### src/rtl/fetch_queue.sv
// fetch_queue: instruction fetch stage with a prefetch queue.
// Generates the fetch PC, issues one request per cycle to a synchronous
// one-cycle-latency instruction memory, and buffers returned words together
// with their PCs in a DEPTH-entry FIFO that decode drains via valid/ready.
// A redirect flushes the stage and requests the new target in the same cycle.
module fetch_queue #(
    parameter int unsigned ADDR_WIDTH = 32,
    parameter int unsigned DATA_WIDTH = 32,
    parameter int unsigned DEPTH      = 4,
    parameter logic [ADDR_WIDTH-1:0] RESET_PC = '0,
    parameter int unsigned PC_STEP    = 1
) (
    input  logic                         i_clk,
    input  logic                         i_rst,
    input  logic                         i_stall,
    input  logic                         i_redirect,
    input  logic [ADDR_WIDTH-1:0]        i_redirect_pc,
    output logic                         o_imem_req,
    output logic [ADDR_WIDTH-1:0]        o_imem_addr,
    input  logic [DATA_WIDTH-1:0]        i_imem_rdata,
    output logic                         o_out_valid,
    input  logic                         i_out_ready,
    output logic [DATA_WIDTH-1:0]        o_out_inst,
    output logic [ADDR_WIDTH-1:0]        o_out_pc,
    output logic [$clog2(DEPTH):0]       o_count
);

    // Index width addresses the storage; pointers carry one extra wrap bit
    // so that full (same index, different wrap) and empty are distinguishable.
    localparam int unsigned IDXW = $clog2(DEPTH);
    localparam int unsigned PTRW = IDXW + 1;
    localparam logic [ADDR_WIDTH-1:0] STEP       = ADDR_WIDTH'(PC_STEP);
    localparam logic [PTRW:0]         DEPTH_WIDE = (PTRW+1)'(DEPTH);

    logic [ADDR_WIDTH-1:0] r_pc;
    logic                  r_inflight;
    logic [ADDR_WIDTH-1:0] r_inflightPc;
    logic [PTRW-1:0]       r_head;
    logic [PTRW-1:0]       r_tail;

    logic [DATA_WIDTH-1:0] r_instMem [DEPTH];
    logic [ADDR_WIDTH-1:0] r_pcMem   [DEPTH];

    logic                  w_redirect;
    logic [PTRW-1:0]       w_count;
    logic [PTRW:0]         w_creditUsed;
    logic                  w_issue;
    logic                  w_push;
    logic                  w_pop;
    logic [IDXW-1:0]       w_headIdx;
    logic [IDXW-1:0]       w_tailIdx;

    // Request, credit and handshake decode. A redirect is ignored while in
    // reset so the reset-state outputs stay quiet regardless of other inputs.
    always_comb begin
        w_redirect   = i_redirect && !i_rst;
        w_count      = r_tail - r_head;
        w_creditUsed = {1'b0, w_count} + {{PTRW{1'b0}}, r_inflight};
        w_issue      = !i_rst && !i_stall && (w_creditUsed < DEPTH_WIDE);
        w_headIdx    = r_head[IDXW-1:0];
        w_tailIdx    = r_tail[IDXW-1:0];

        o_imem_req   = w_issue || w_redirect;
        o_imem_addr  = w_redirect ? i_redirect_pc : r_pc;

        o_out_valid  = (w_count != '0) && !w_redirect;
        o_out_inst   = r_instMem[w_headIdx];
        o_out_pc     = r_pcMem[w_headIdx];
        o_count      = w_count;

        // A response arriving in a redirect cycle belongs to the old path.
        w_push       = r_inflight && !w_redirect && !i_rst;
        w_pop        = o_out_valid && i_out_ready;
    end

    // Fetch PC, in-flight tracking and queue pointers. Redirect wins over
    // stall, push and pop; the credit rule guarantees a push never overflows.
    always_ff @(posedge i_clk) begin
        if (i_rst) begin
            r_pc         <= RESET_PC;
            r_inflight   <= 1'b0;
            r_inflightPc <= RESET_PC;
            r_head       <= '0;
            r_tail       <= '0;
        end else if (w_redirect) begin
            r_pc         <= i_redirect_pc + STEP;
            r_inflight   <= 1'b1;
            r_inflightPc <= i_redirect_pc;
            r_head       <= r_tail;
        end else begin
            r_inflight <= w_issue;
            if (w_issue) begin
                r_pc         <= r_pc + STEP;
                r_inflightPc <= r_pc;
            end
            if (w_push) begin
                r_tail <= r_tail + PTRW'(1);
            end
            if (w_pop) begin
                r_head <= r_head + PTRW'(1);
            end
        end
    end

    // Entry storage. Cleared on reset so the head outputs read zero until the
    // first word lands; afterwards an empty queue just shows stale contents.
    always_ff @(posedge i_clk) begin
        if (i_rst) begin
            for (int i = 0; i < int'(DEPTH); i++) begin
                r_instMem[i] <= '0;
                r_pcMem[i]   <= '0;
            end
        end else if (w_push) begin
            r_instMem[w_tailIdx] <= i_imem_rdata;
            r_pcMem[w_tailIdx]   <= r_inflightPc;
        end
    end

endmodule
### config.mk
export PLATFORM = asap7
export DESIGN_NAME = fetch_queue
export DESIGN_NICKNAME = d
export VERILOG_FILES = /design/src/rtl/fetch_queue.sv
export SDC_FILE = /design/constraint.sdc
export NUM_CORES = 1
export LEC_CHECK = 0
export ABC_CLOCK_PERIOD_IN_PS = 1216
export BUFFER_PORTS_ARGS = -buffer_cell BUFx2_ASAP7_75t_R
export CAP_MARGIN = 20
export CORE_AREA = 1 1 20.2 20.4
export CORNER = TC
export CTS_CLUSTER_SIZE = 20
export DETAILED_ROUTE_END_ITERATION = 6
export DIE_AREA = 0 0 21.2 21.4
export HOLD_SLACK_MARGIN = 5.0
export PLACE_DENSITY = 0.86
export SETUP_SLACK_MARGIN = 30.0
export SLEW_MARGIN = 30
export SYNTH_ARGS = -nofsm -noshare
export SYNTH_HDL_FRONTEND = slang
export SYNTH_SLANG_ARGS = --single-unit
### constraint.sdc
# times in ps, capacitances in fF
create_clock -name i_clk -period 1216 [get_ports i_clk]
set_input_delay 243.2 -clock i_clk [delete_from_list [all_inputs] [get_ports i_clk]]
set_output_delay 243.2 -clock i_clk [all_outputs]
set_load 2 [all_outputs]
# ---- Word-level counts from Yosys, hierarchy flattened
# Memory sizes are Yosys's and may differ from the RTL's. A register that Yosys moved wholly into a read port is not among the register bits.
# Cells that the tools add are included.
# Widths: inputs -> output; s select.
dict set report totals {
  register_bits 71
  ramBits 256
  inputBits 69
  word_cells 55
  mem_count 2
}
dict set report op_classes {
  add_sub_neg 6
  n_lt_le_gt_ge 1
  n_mux 23
  bitwise_logic 1
  reduce_logical 17
}
# memory words width read_ports rd_ports_with_merged_regs wr line_no
set memory_table {}
lappend memory_table {r_instMem 4 32 1 1 4 41} ;# logic [DATA_WIDTH-1:0] r_instMem [DEPTH];
lappend memory_table {r_pcMem 4 32 1 1 4 42} ;# logic [ADDR_WIDTH-1:0] r_pcMem [DEPTH];
# op n
set ops {}
lappend ops {{$mux 32} 7}
lappend ops {{$add 32x1->32 const B} 2}
lappend ops {{$reduce_or 32->1} 2}
lappend ops {{$mux 2} 6}
lappend ops {{$mux 1} 8}
lappend ops {{$logic_and 1x1->1} 7}
lappend ops {{$add 3x1->3 const B} 2}
lappend ops {{$mux 3} 2}
lappend ops {{$add 3x1->4} 1}
lappend ops {{$lt 4x3->1 const B} 1}
lappend ops {{$reduce_bool 2->1} 2}
lappend ops {{$logic_not 1->1} 3}
lappend ops {{$reduce_bool 3->1} 1}
lappend ops {{$sub 3x3->3} 1}
lappend ops {{$reduce_and 2->1} 1}
lappend ops {{$logic_or 1x1->1} 1}
lappend ops {{$not 1->1} 1}

# ---- Depth between registers and ports, before layout
# Gate-level depths: netlist (run 1).
dict set report logic_depth {
  ltp_word 10
  mapped_depth 13
  depth_no_buf 11
}

# ---- Worst setup path before layout (run 1)
# OpenSTA, ideal clock, no wires.
dict set report synth_path {
  path_kind {input to output}
  startpoint {input i_rst}
  endpoint {output o_imem_req}
  arrival_ps 442.3
  required_ps 972.8
  path_slack_ps 530.5
  path_stages 8
  n_path_buf 4
  cell_sequence {INVx4 -> NAND2x1 -> BUFx2 -> BUFx2 -> AND2x4 -> INVx2 -> BUFx3 -> BUFx4f}
}
dict set report synth_between {
  elab_chain_len 4
  elab_cells_between_ends 5
}
# element line_no
set synth_rtl {}
lappend synth_rtl {{start, declared} 14} ;# input logic i_rst,
lappend synth_rtl {{$logic_not 1->1 (*)} {56, 59}}
lappend synth_rtl {{$logic_and 1x1->1 (2 in a row)} 59} ;# w_issue = !i_rst && !i_stall && (w_creditUsed < DEPTH_WIDE);
lappend synth_rtl {{$logic_or 1x1->1 (*)} 63} ;# o_imem_req = w_issue || w_redirect;
lappend synth_rtl {{end, declared} 18} ;# output logic o_imem_req,
# Every way passes the cells marked *; elsewhere a longest branch is shown, timed or not.

# ---- Worst setup path after layout (run 1)
# Ends and elaborated chain as after synthesis.

==> results of run 1 <==
final cells by class:
cell class | count | area, um^2 | area share [%]
Clock buffer | 66 | 9.20 | 3.68
Multi-Input combinational cell | 1129 | 116 | 46.5
Inverter | 183 | 8.15 | 3.26
Tap cell | 142 | 4.14 | 1.65
Timing Repair Buffer | 194 | 16.5 | 6.58
Sequential cell | 329 | 96.0 | 38.3
report_power, final:
group	switching (mW)	internal (mW)	total (mW)
Clock	0.110	0.137	0.247
Combinational	0.0544	0.0436	0.0981
Sequential	0.0138	0.340	0.354
Total	0.179	0.520	0.699
critical path: stages:
cell	delay (ps)
BUFx5	34
INVx4	49
NAND2x1	26
BUFx3	54
AND2x4	92
INVx2	22
BUFx2	29
cell families after synthesis:
| logic type | synth area share, % |
|---|---|
| flops | 40.6 |
| xor+xnor | 1.23 |
| fa+ha+maj | 0.0864 |
| buf+inv | 10.1 |
| simple gates | 16.4 |
| compound gates | 31.5 |
routing by layer:
metal	part of all wire, %	vias to the layer above
M1	-	6333
M2	37	8982
M3	49	1176
M4	12	122
M5	2.0	0
M6	0	0
M7	0	-
stage by stage:
stage               area [um^2]  hold slack, ps
finish                      250            52.5
global placement            239            52.0
global route                250            53.6
floorplan                   236            50.6
CTS                         249            52.7
detailed placement          239            52.2
sequential cells by signal, summed over array words and instances (netlist names), named ones only:
| name | flops |
|---|---|
| r_inflightPc | 32 |
| r_pcMem | 128 |
| r_inflight | 1 |
| r_instMem | 128 |
| r_head | 3 |
| r_pc | 32 |
| r_tail | 3 |
path summary, 6_finish.rpt:
| check | cells past startpoint | endpoint | slack, ps |
|---|---|---|---|
| setup / recovery | 7 | o_imem_req | 383 |
| hold / removal | 1 | r_pcMem[3][4]$_DFFE_PP_ | 53 |
| setup reg to reg | 11 | r_pc[27]$_SDFFE_PP0P_ | 563 |
| hold reg to reg | 1 | r_pcMem[3][4]$_DFFE_PP_ | 53 |
cells in the final DEF (no fill, tap or decap), types with 7 or more instances in the layout:
| master | instances |
|---|---|
| OAI22x1 | 29 |
| BUFx4f | 10 |
| AO22x1 | 39 |
| OR3x1 | 120 |
| AOI21x1 | 11 |
| AOI211x1 | 7 |
| OAI21x1 | 165 |
| NAND2x1 | 104 |
| BUFx3 | 12 |
| XNOR2x2 | 14 |
| AO21x1 | 218 |
| AND2x2 | 19 |
| AND3x1 | 38 |
| INVx1 | 177 |
| DFFHQNx1 | 327 |
| AND4x1 | 18 |
| OR2x2 | 11 |
| NOR2x1 | 98 |
| AO31x2 | 7 |
| BUFx2 | 182 |
| OA211x2 | 97 |
| OA21x2 | 102 |
| BUFx8 | 36 |
==> out/metrics.csv, run 1 <==
metric,value,unit
synth_area_leader_cell,DFFHQNx1,
synth_cells,1845,
post-route-util,68.1,%
hold_viol_final,0,
synth_fp_nets,1915,
min_from,r_pcMem[3][4]$_DFFE_PP_,
seq_area_frac_synth,40.6,%
grt_pass1_vias,14900,
post-cts-setup-buffers,0,
setup_viol,0,
route.detailed.drc,0,
cts_tree,done,
worstSkewPairLatency,96,ps
busiest_layer,M2,
synth_cell_types,43,
ant_nets,0,
dieArea,454,um^2
grt_use_m3,25.4,%
wl_m2,1790,um
num_vias,16600,
async_flop_share,0,%
startpoint,i_rst,
clk_path_buf_depth,3,
ioPinCount,170,
drive_above_1_share,27.8,%
diodes,0,
max-vdd-ir-drop,972,uV
wl_m4,563,um
synth_top_area_share,40.6,%
drt-initial-drc-count,487,
timing.fmax,1.20,GHz
die_w,21.2,um
die_h,21.4,um
use_m4,3.13,%
cts_max_level,2,
timing.final.crit_share,68.5,%
routedWlPerCell,2.34,um
finalPower,0.699,mW
gr-total-overflow,0,
clockRootBuffer,BUFx4,
rows,71,
min_period,833,ps
coreArea,367,um^2
cts_sinks,329,
finalWeightedCongestion,0.562,
start_kind,primary input,
grt_use_m2,30.0,%
first_pass_iters,4,
grt_max_degree,175,
ys_warn_count,1,
grt_setup_unrepaired,false,
maxCapViolations,0,
tightest_slew,210,ps
area_growth,5.96,%
grt_pass1_wl,7560,um
finalNonFillerCells,2043,
start_util,64.3,%
yosysMostFrequentCell,DFFHQNx1,
dr_wl_m3,2340,um
required,973,ps
path_class,primary input to primary output,
critical_path.max_fanout,77,
slew_viol_final,0,
finalWorstSetupSlack,383,ps
powerDensity,2790,mW/mm^2
synth.avg_cell_area,0.128,um^2
finalWirelength,4790,um
status,"complete, no violations",
ys_ff_latch,329,
ctsHoldBuffers,0,
cp.arrival,590,ps
syn_area,236,um^2
via_per_inst,8.13,
fin_tns_setup,0,ps
min_path_type,flop to flop,
leakagePower,243,nW
dp_slack,392,ps
fin_nets,1946,
yosys-top-cells-count,"DFFHQNx1 (329), AO21x1 (218), BUFx2 (185)",
post_cts_resized,0,
synth_area_leaders,"DFFHQNx1 (41%), OAI21x1 (8.1%), AO21x1 (8.1%)",
n_fill_cell,1860,
clkSlewWorstSetupHoldPaths,16,ps
hpwl,2960,um
numPlacedInstances,1972,
relSlewSlack,34.3,%
reg2reg_from,r_tail[1]$_SDFFE_PP0P_,
cts_buffers,39,
portBuffers,169,
skew,7.09,ps
synth_ff_type,DFFHQNx1,
grt_use_total,12.5,%
endpoint_kind,primary output,
No activity file was read; power rests on OpenSTA's default activity.
==> run 2: changes to the inputs <==
--- a/config.mk
+++ b/config.mk
@@ -5,16 +5,16 @@
 export SDC_FILE = /design/constraint.sdc
 export NUM_CORES = 1
 export LEC_CHECK = 0
-export ABC_CLOCK_PERIOD_IN_PS = 1216
+export ABC_CLOCK_PERIOD_IN_PS = 815
 export BUFFER_PORTS_ARGS = -buffer_cell BUFx2_ASAP7_75t_R
 export CAP_MARGIN = 20
-export CORE_AREA = 1 1 20.2 20.4
+export CORE_AREA = 1 1 21 21.2
 export CORNER = TC
 export CTS_CLUSTER_SIZE = 20
 export DETAILED_ROUTE_END_ITERATION = 6
-export DIE_AREA = 0 0 21.2 21.4
+export DIE_AREA = 0 0 22 22.2
 export HOLD_SLACK_MARGIN = 5.0
-export PLACE_DENSITY = 0.86
+export PLACE_DENSITY = 0.8
 export SETUP_SLACK_MARGIN = 30.0
 export SLEW_MARGIN = 30
 export SYNTH_ARGS = -nofsm -noshare
==> constraint.sdc (replaced) <==
# times in ps, capacitances in fF
create_clock -name i_clk -period 815 [get_ports i_clk]
set_input_delay 163 -clock i_clk [delete_from_list [all_inputs] [get_ports i_clk]]
set_output_delay 163 -clock i_clk [all_outputs]
set_load 2 [all_outputs]
==> run 2 against run 1 <==
Compared with the run above: clock power increased by 56%; via count decreased by 1.3%; non-clock buffer count unchanged; first-iteration DRC count decreased by 15%; cell count increased by 0.49%; routed wire length increased by 1.4%; sequential share of layout area decreased by 0.26 points; die area increased by 7.7%; global-route usage decreased by 0.63 points; clock skew decreased by 0.69 ps; final area increased by 0.68%; total power increased by 52%.
==> out/metrics.csv, run 2 (synthesis gave the netlist of run 1 again) <==
metric,value,unit,change
min_path_type,flop to flop,,
grt_max_degree,154,,-12%
reg2reg_from,r_tail[1]$_SDFFE_PP0P_,,
seq_area,96.0,um^2,unchanged
setup_viol,0,,unchanged
timing.final.crit_share,83.0,%,
min_period,677,ps,
dieArea,488,um^2,+7.7%
wl_m4,574,um,+2.0%
dpl_cell_area,240,um^2,+0.44%
grt_pass1_vias,14900,,+0.087%
cts_max_level,2,,unchanged
cts_sinks,329,,unchanged
portBuffers,169,,unchanged
clockRootBuffer,BUFx4,,
r2r_end,r_pc[27]$_SDFFE_PP0P_,,
die_w,22,um,+3.8%
start_util,59.3,%,-4.9 points
rows,74,,+4.2%
min_to,r_pc[2]$_SDFFE_PP0P_,,
route.detailed.drc,0,,unchanged
leakagePower,247,nW,+1.7%
skew,6.40,ps,-0.691 ps
min_from,r_pc[2]$_SDFFE_PP0P_,,
finalWeightedCongestion,0.560,,-0.28%
status,"complete, no violations",,
cp.arrival,514,ps,-76 ps
start_kind,flop,,
rr_worst_depth,11,,unchanged
hpwl,2990,um,+1.2%
worstSkewPairLatency,97,ps,+2 ps
post-cts-setup-buffers,0,,unchanged
area_growth,6.68,%,
coreArea,398,um^2,+8.3%
numPlacedInstances,1978,,+0.30%
endpoint_kind,primary output,,
drive_above_1_share,28.0,%,+0.15 points
hold_depth,1,,unchanged
wl_m2,1810,um,+1.2%
grt_use_total,11.8,%,-0.63 points
required,652,ps,-321 ps
slew_viol_final,0,,unchanged
via_per_inst,7.99,,-1.8%
drt-initial-drc-count,413,,-15%
relSlewSlack,24.5,%,-9.8 points
first_pass_iters,4,,unchanged
worstPathCellList,"INVx1, FAx1, XNOR2x1, XNOR2x2, OR4x1, AND2x4, INVx2, BUFx2",,
fin_hold_ws,52.6,ps,+0.133 ps
tightest_slew,242,ps,+31.4 ps
cts_buffers,39,,unchanged
grt_pass1_wl,7600,um,+0.45%
path_class,flop to primary output,,
finalInstanceArea,252,um^2,+0.68%
finalPower,1.06,mW,+52%
finalNonFillerCells,2053,,+0.49%
ioPinCount,170,,unchanged
fin_nets,1946,,unchanged
num_vias,16400,,-1.3%
critical_path.max_fanout,31,,-60%
clkSlewWorstSetupHoldPaths,16,ps,about the same
routedWlPerCell,2.36,um,+0.91%
max_stage_delay,76,ps,-16 ps
post_cts_resized,0,,unchanged
die_h,22.2,um,+3.7%
powerDensity,4200,mW/mm^2,+50%
n_fill_cell,2053,,+10%
multi_input_area,116,um^2,unchanged
dr_wl_m3,2340,um,about the same
slowest_stage,DFFHQNx1,,
maxCapViolations,0,,unchanged
regToRegSetupSlack,237,ps,-325 ps
timing.fmax,1.48,GHz,
hold_viol_final,0,,unchanged
clk_path_buf_depth,3,,unchanged
final_common_cell,DFFHQNx1,,
cts_tree,done,,
gr-total-overflow,0,,unchanged
grt_setup_unrepaired,false,,
ant_nets,0,,unchanged
finalWirelength,4850,um,+1.4%
fin_tns_setup,0,ps,unchanged
ctsHoldBuffers,0,,unchanged
diodes,0,,unchanged
max-vdd-ir-drop,1420,uV,+47%
largestRegisters,"r_instMem: 128 flops, r_pcMem: 128 flops",,
layout_common_cells,"DFFHQNx1 (327), AO21x1 (218), BUFx2 (182), INVx1 (177), OAI21x1 (165)",,
## run 2: cell types whose count changed in the layout (fill, tap and decap cells not counted)
cell     before  now
BUFx12f       0    2
BUFx12        2    0
BUFx3        12    7
BUFx24        3    5
BUFx6f        6    9
INVx3         0    3
BUFx4f       10    8
BUFx10        3    6
## run 2: area by class of cell
class	count	share of cell area, %
clock buffer	67	3.80
clock inverter	3	0.0868
inverter	183	3.23
multi-input combinational	1129	46.2
sequential	329	38.1
tap	148	1.71
timing repair buffer	194	6.91
## run 2: critical path, delay by kind of cell, from the launching register on
| family | cells | cell delay [ps] |
|---|---|---|
| buf+inv | 3 | 88 |
| simple gates | 2 | 132 |
| flops | 1 | 76 |
| fa+ha+maj | 1 | 44 |
| xor+xnor | 2 | 70 |
## run 2: where the power goes
group / internal [mW] / leakage (nW) / switching (mW)
combinational: 0.0649 / 161 / 0.0810
clock: 0.216 / 12.7 / 0.169
sequential: 0.507 / 72.8 / 0.0206
## run 2: per-stage QoR
stage          setup slack, ps  util (%)
5_1_grt                    117      63.3
6_report                   138      63.3
3_3_place_gp               176      60.2
4_1_cts                    136      62.8
3_5_place_dp               171      60.4
2_1_floorplan              275         -
## run 2: worst max-delay path by stage
stage,from,to,slack [ps],cells past startpoint
after CTS,r_tail[1]$_SDFFE_PP0P_,o_imem_req,136,8
after detailed placement,i_rst,r_pc[31]$_SDFFE_PP0P_,171,8
after floorplan,r_tail[1]$_SDFFE_PP0P_,o_imem_req,275,11
after global placement,i_rst,r_pc[31]$_SDFFE_PP0P_,176,8
after global routing,r_tail[1]$_SDFFE_PP0P_,o_imem_req,117,8
final,r_tail[1]$_SDFFE_PP0P_,o_imem_req,138,8
## run 2: metal layers
layer  global-route usage, %  up-vias  part of all wire (%)
M1                         -     6337                     -
M2                      28.0     8810                    37
M3                      24.2     1110                    48
M4                      3.14      136                    12
M5                      2.39        2                   2.7
M6                         0        0                     0
M7                         0        -                     0
==> run 3: changes to the inputs <==
--- a/config.mk
+++ b/config.mk
@@ -5,16 +5,16 @@
 export SDC_FILE = /design/constraint.sdc
 export NUM_CORES = 1
 export LEC_CHECK = 0
-export ABC_CLOCK_PERIOD_IN_PS = 815
+export ABC_CLOCK_PERIOD_IN_PS = 600
 export BUFFER_PORTS_ARGS = -buffer_cell BUFx2_ASAP7_75t_R
 export CAP_MARGIN = 20
-export CORE_AREA = 1 1 21 21.2
+export CORE_AREA = 1 1 22.1 22.3
 export CORNER = TC
 export CTS_CLUSTER_SIZE = 20
 export DETAILED_ROUTE_END_ITERATION = 6
-export DIE_AREA = 0 0 22 22.2
+export DIE_AREA = 0 0 23.1 23.3
 export HOLD_SLACK_MARGIN = 5.0
-export PLACE_DENSITY = 0.8
+export PLACE_DENSITY = 0.76
 export SETUP_SLACK_MARGIN = 30.0
 export SLEW_MARGIN = 30
 export SYNTH_ARGS = -nofsm -noshare
==> constraint.sdc (replaced) <==
# times in ps, capacitances in fF
create_clock -name i_clk -period 600 [get_ports i_clk]
set_input_delay 120 -clock i_clk [delete_from_list [all_inputs] [get_ports i_clk]]
set_output_delay 120 -clock i_clk [all_outputs]
set_load 2 [all_outputs]
==> run 3 against run 2 <==
Compared with the run above: register-to-register slack worse by 110 ps; worst setup slack worse by 100 ps; die area up 10%; clock skew up 0.54 ps; sequential power up 36%; total power up 33%; final area down 0.46%; via count up 0.29%; core utilization down 6.7 points.
==> out/metrics.csv, run 3 (synthesis gave the netlist of run 1 again) <==
metric,value,unit,change
min_period,564,ps,
cts_tree,done,,
relSlewSlack,34.7,%,+10 points
portBuffers,169,,unchanged
dieArea,538,um^2,+10%
final_common_cell,DFFHQNx1,,
worstPathCellList,"BUFx24, OA211x2, AO21x1, BUFx2",,
timing.final.crit_share,94.0,%,
grt_max_degree,100,,-35%
powerDensity,5620,mW/mm^2,+34%
slew_viol_final,0,,unchanged
cts_sinks,329,,unchanged
clkSlewWorstSetupHoldPaths,16,ps,about the same
endpoint_kind,primary output,,
worst-path-buf-inv,2,,-1
cp.arrival,444,ps,-69 ps
grt_setup_unrepaired,false,,
fin_tns_setup,0,ps,unchanged
required,480,ps,-172 ps
max-vdd-ir-drop,2420,uV,+70%
die_w,23.1,um,+5.0%
grt_pass1_wl,7780,um,+2.4%
ioPinCount,170,,unchanged
fin_hold_ws,50.3,ps,-2.36 ps
critical_path.max_fanout,96,,+210%
worstSkewPairLatency,95,ps,-2 ps
num_vias,16400,,+0.29%
largestRegisters,"r_instMem: 128 flops, r_pcMem: 128 flops",,
timing.fmax,1.77,GHz,
routedWlPerCell,2.43,um,+2.8%
finalWirelength,5010,um,+3.3%
start_kind,flop,,
layout_common_cells,"DFFHQNx1 (326), AO21x1 (218), BUFx2 (185), INVx1 (176), OAI21x1 (165)",,
skew,6.94,ps,+0.544 ps
gr-total-overflow,0,,unchanged
tightest_slew,209,ps,-32.7 ps
first_pass_iters,4,,unchanged
slowest_stage,DFFHQNx3,,
route.detailed.drc,0,,unchanged
multi_input_area,117,um^2,+0.29%
maxCapViolations,0,,unchanged
finalWeightedCongestion,0.536,,-4.4%
hpwl,3160,um,+5.5%
area_growth,6.20,%,
drive_above_1_share,28.2,%,+0.23 points
status,"complete, no violations",,
finalPower,1.41,mW,+33%
max_stage_delay,114,ps,+38 ps
ctsHoldBuffers,0,,unchanged
cts_max_level,2,,unchanged
grt_use_total,11.0,%,-0.81 points
fin_nets,1954,,+0.41%
clockRootBuffer,BUFx4,,
setup_viol,0,,unchanged
coreArea,444,um^2,+11%
ant_nets,0,,unchanged
cts_buffers,39,,unchanged
drt-initial-drc-count,380,,-8.0%
seq_area,96.0,um^2,about the same
critPathTopFamily,flip-flops,,
min_path_type,primary input to flop,,
via_per_inst,7.97,,-0.19%
n_fill_cell,2223,,+8.3%
rows,78,,+5.4%
grt_pass1_vias,14800,,-0.67%
leakagePower,243,nW,-1.6%
diodes,0,,unchanged
start_util,53.3,%,-6.1 points
path_class,flop to primary output,,
hold_viol_final,0,,unchanged
die_h,23.3,um,+5.0%
clk_path_buf_depth,3,,unchanged
[run 3: cell types whose count changed in the layout (fill, tap and decap cells not counted), sizes merged]
cell | before | now
BUF | 261 | 264
AND2 | 21 | 23
INV | 186 | 183
[run 3: cell type report]
type                    instances  area share (%)
clock buffers                  64            3.56
inverters                     183            3.25
multi-input cells            1131            46.5
flip-flops and latches        329            38.3
well taps                     156            1.81
repair buffers                200            6.59
[run 3: power breakdown]
group          total, mW  internal, mW  switching [mW]
clock network      0.492         0.270           0.221
logic              0.200        0.0880           0.112
registers          0.718         0.690          0.0279
[run 3: worst register-to-register path, stage delays in order (launching register included)]
cell and delay, ps:
DFFHQNx2 73, INVx2 28, FAx1 38, XNOR2x1 30, XNOR2x2 40, OR4x2 48
AND2x6 35, INVx2 12, BUFx3 64, AND3x1 52, AOI211x1 12, OA211x2 40
[run 3: per-layer routing]
layer,GRT usage [%],wire (um),up-vias,part of all wire [%]
M1,-,-,6349,-
M2,26.7,1910,8927,38
M3,22.2,2390,1044,48
M4,2.83,583,123,12
M5,1.95,122,0,2.4
M6,0,0,0,0
M7,0,0,-,0
[run 3: final timing paths]
check / slack [ps] / start / cells past startpoint / to
worst max register to register: 124 / r_tail[1]$_SDFFE_PP0P_ / 11 / r_pc[27]$_SDFFE_PP0P_
worst min-delay path: 50 / i_imem_rdata[9] / 2 / r_instMem[3][9]$_DFFE_PP_
worst max-delay path: 36 / flop / 4 / o_out_pc[17]
worst min register to register: 52 / r_pcMem[3][4]$_DFFE_PP_ / 1 / r_pcMem[3][4]$_DFFE_PP_
[run 3: timing repair]
| action | in CTS | in global routing |
|---|---|---|
| gates resized for setup | 4 | 0 |
| setup endpoints to repair | 2 | 0 |
| setup buffers | 1 | 0 |
[run 3: per-stage QoR]
stage	worst slack, ps	instance area, um^2	utilization [%]	std cells
global placement	26.1	241	54.3	1994
detailed placement	20.4	241	54.3	1994
CTS	56.3	250	56.5	2061
floorplan	103	236	-	1845
global route	34.6	251	56.6	2063
finish	35.8	251	56.6	2063
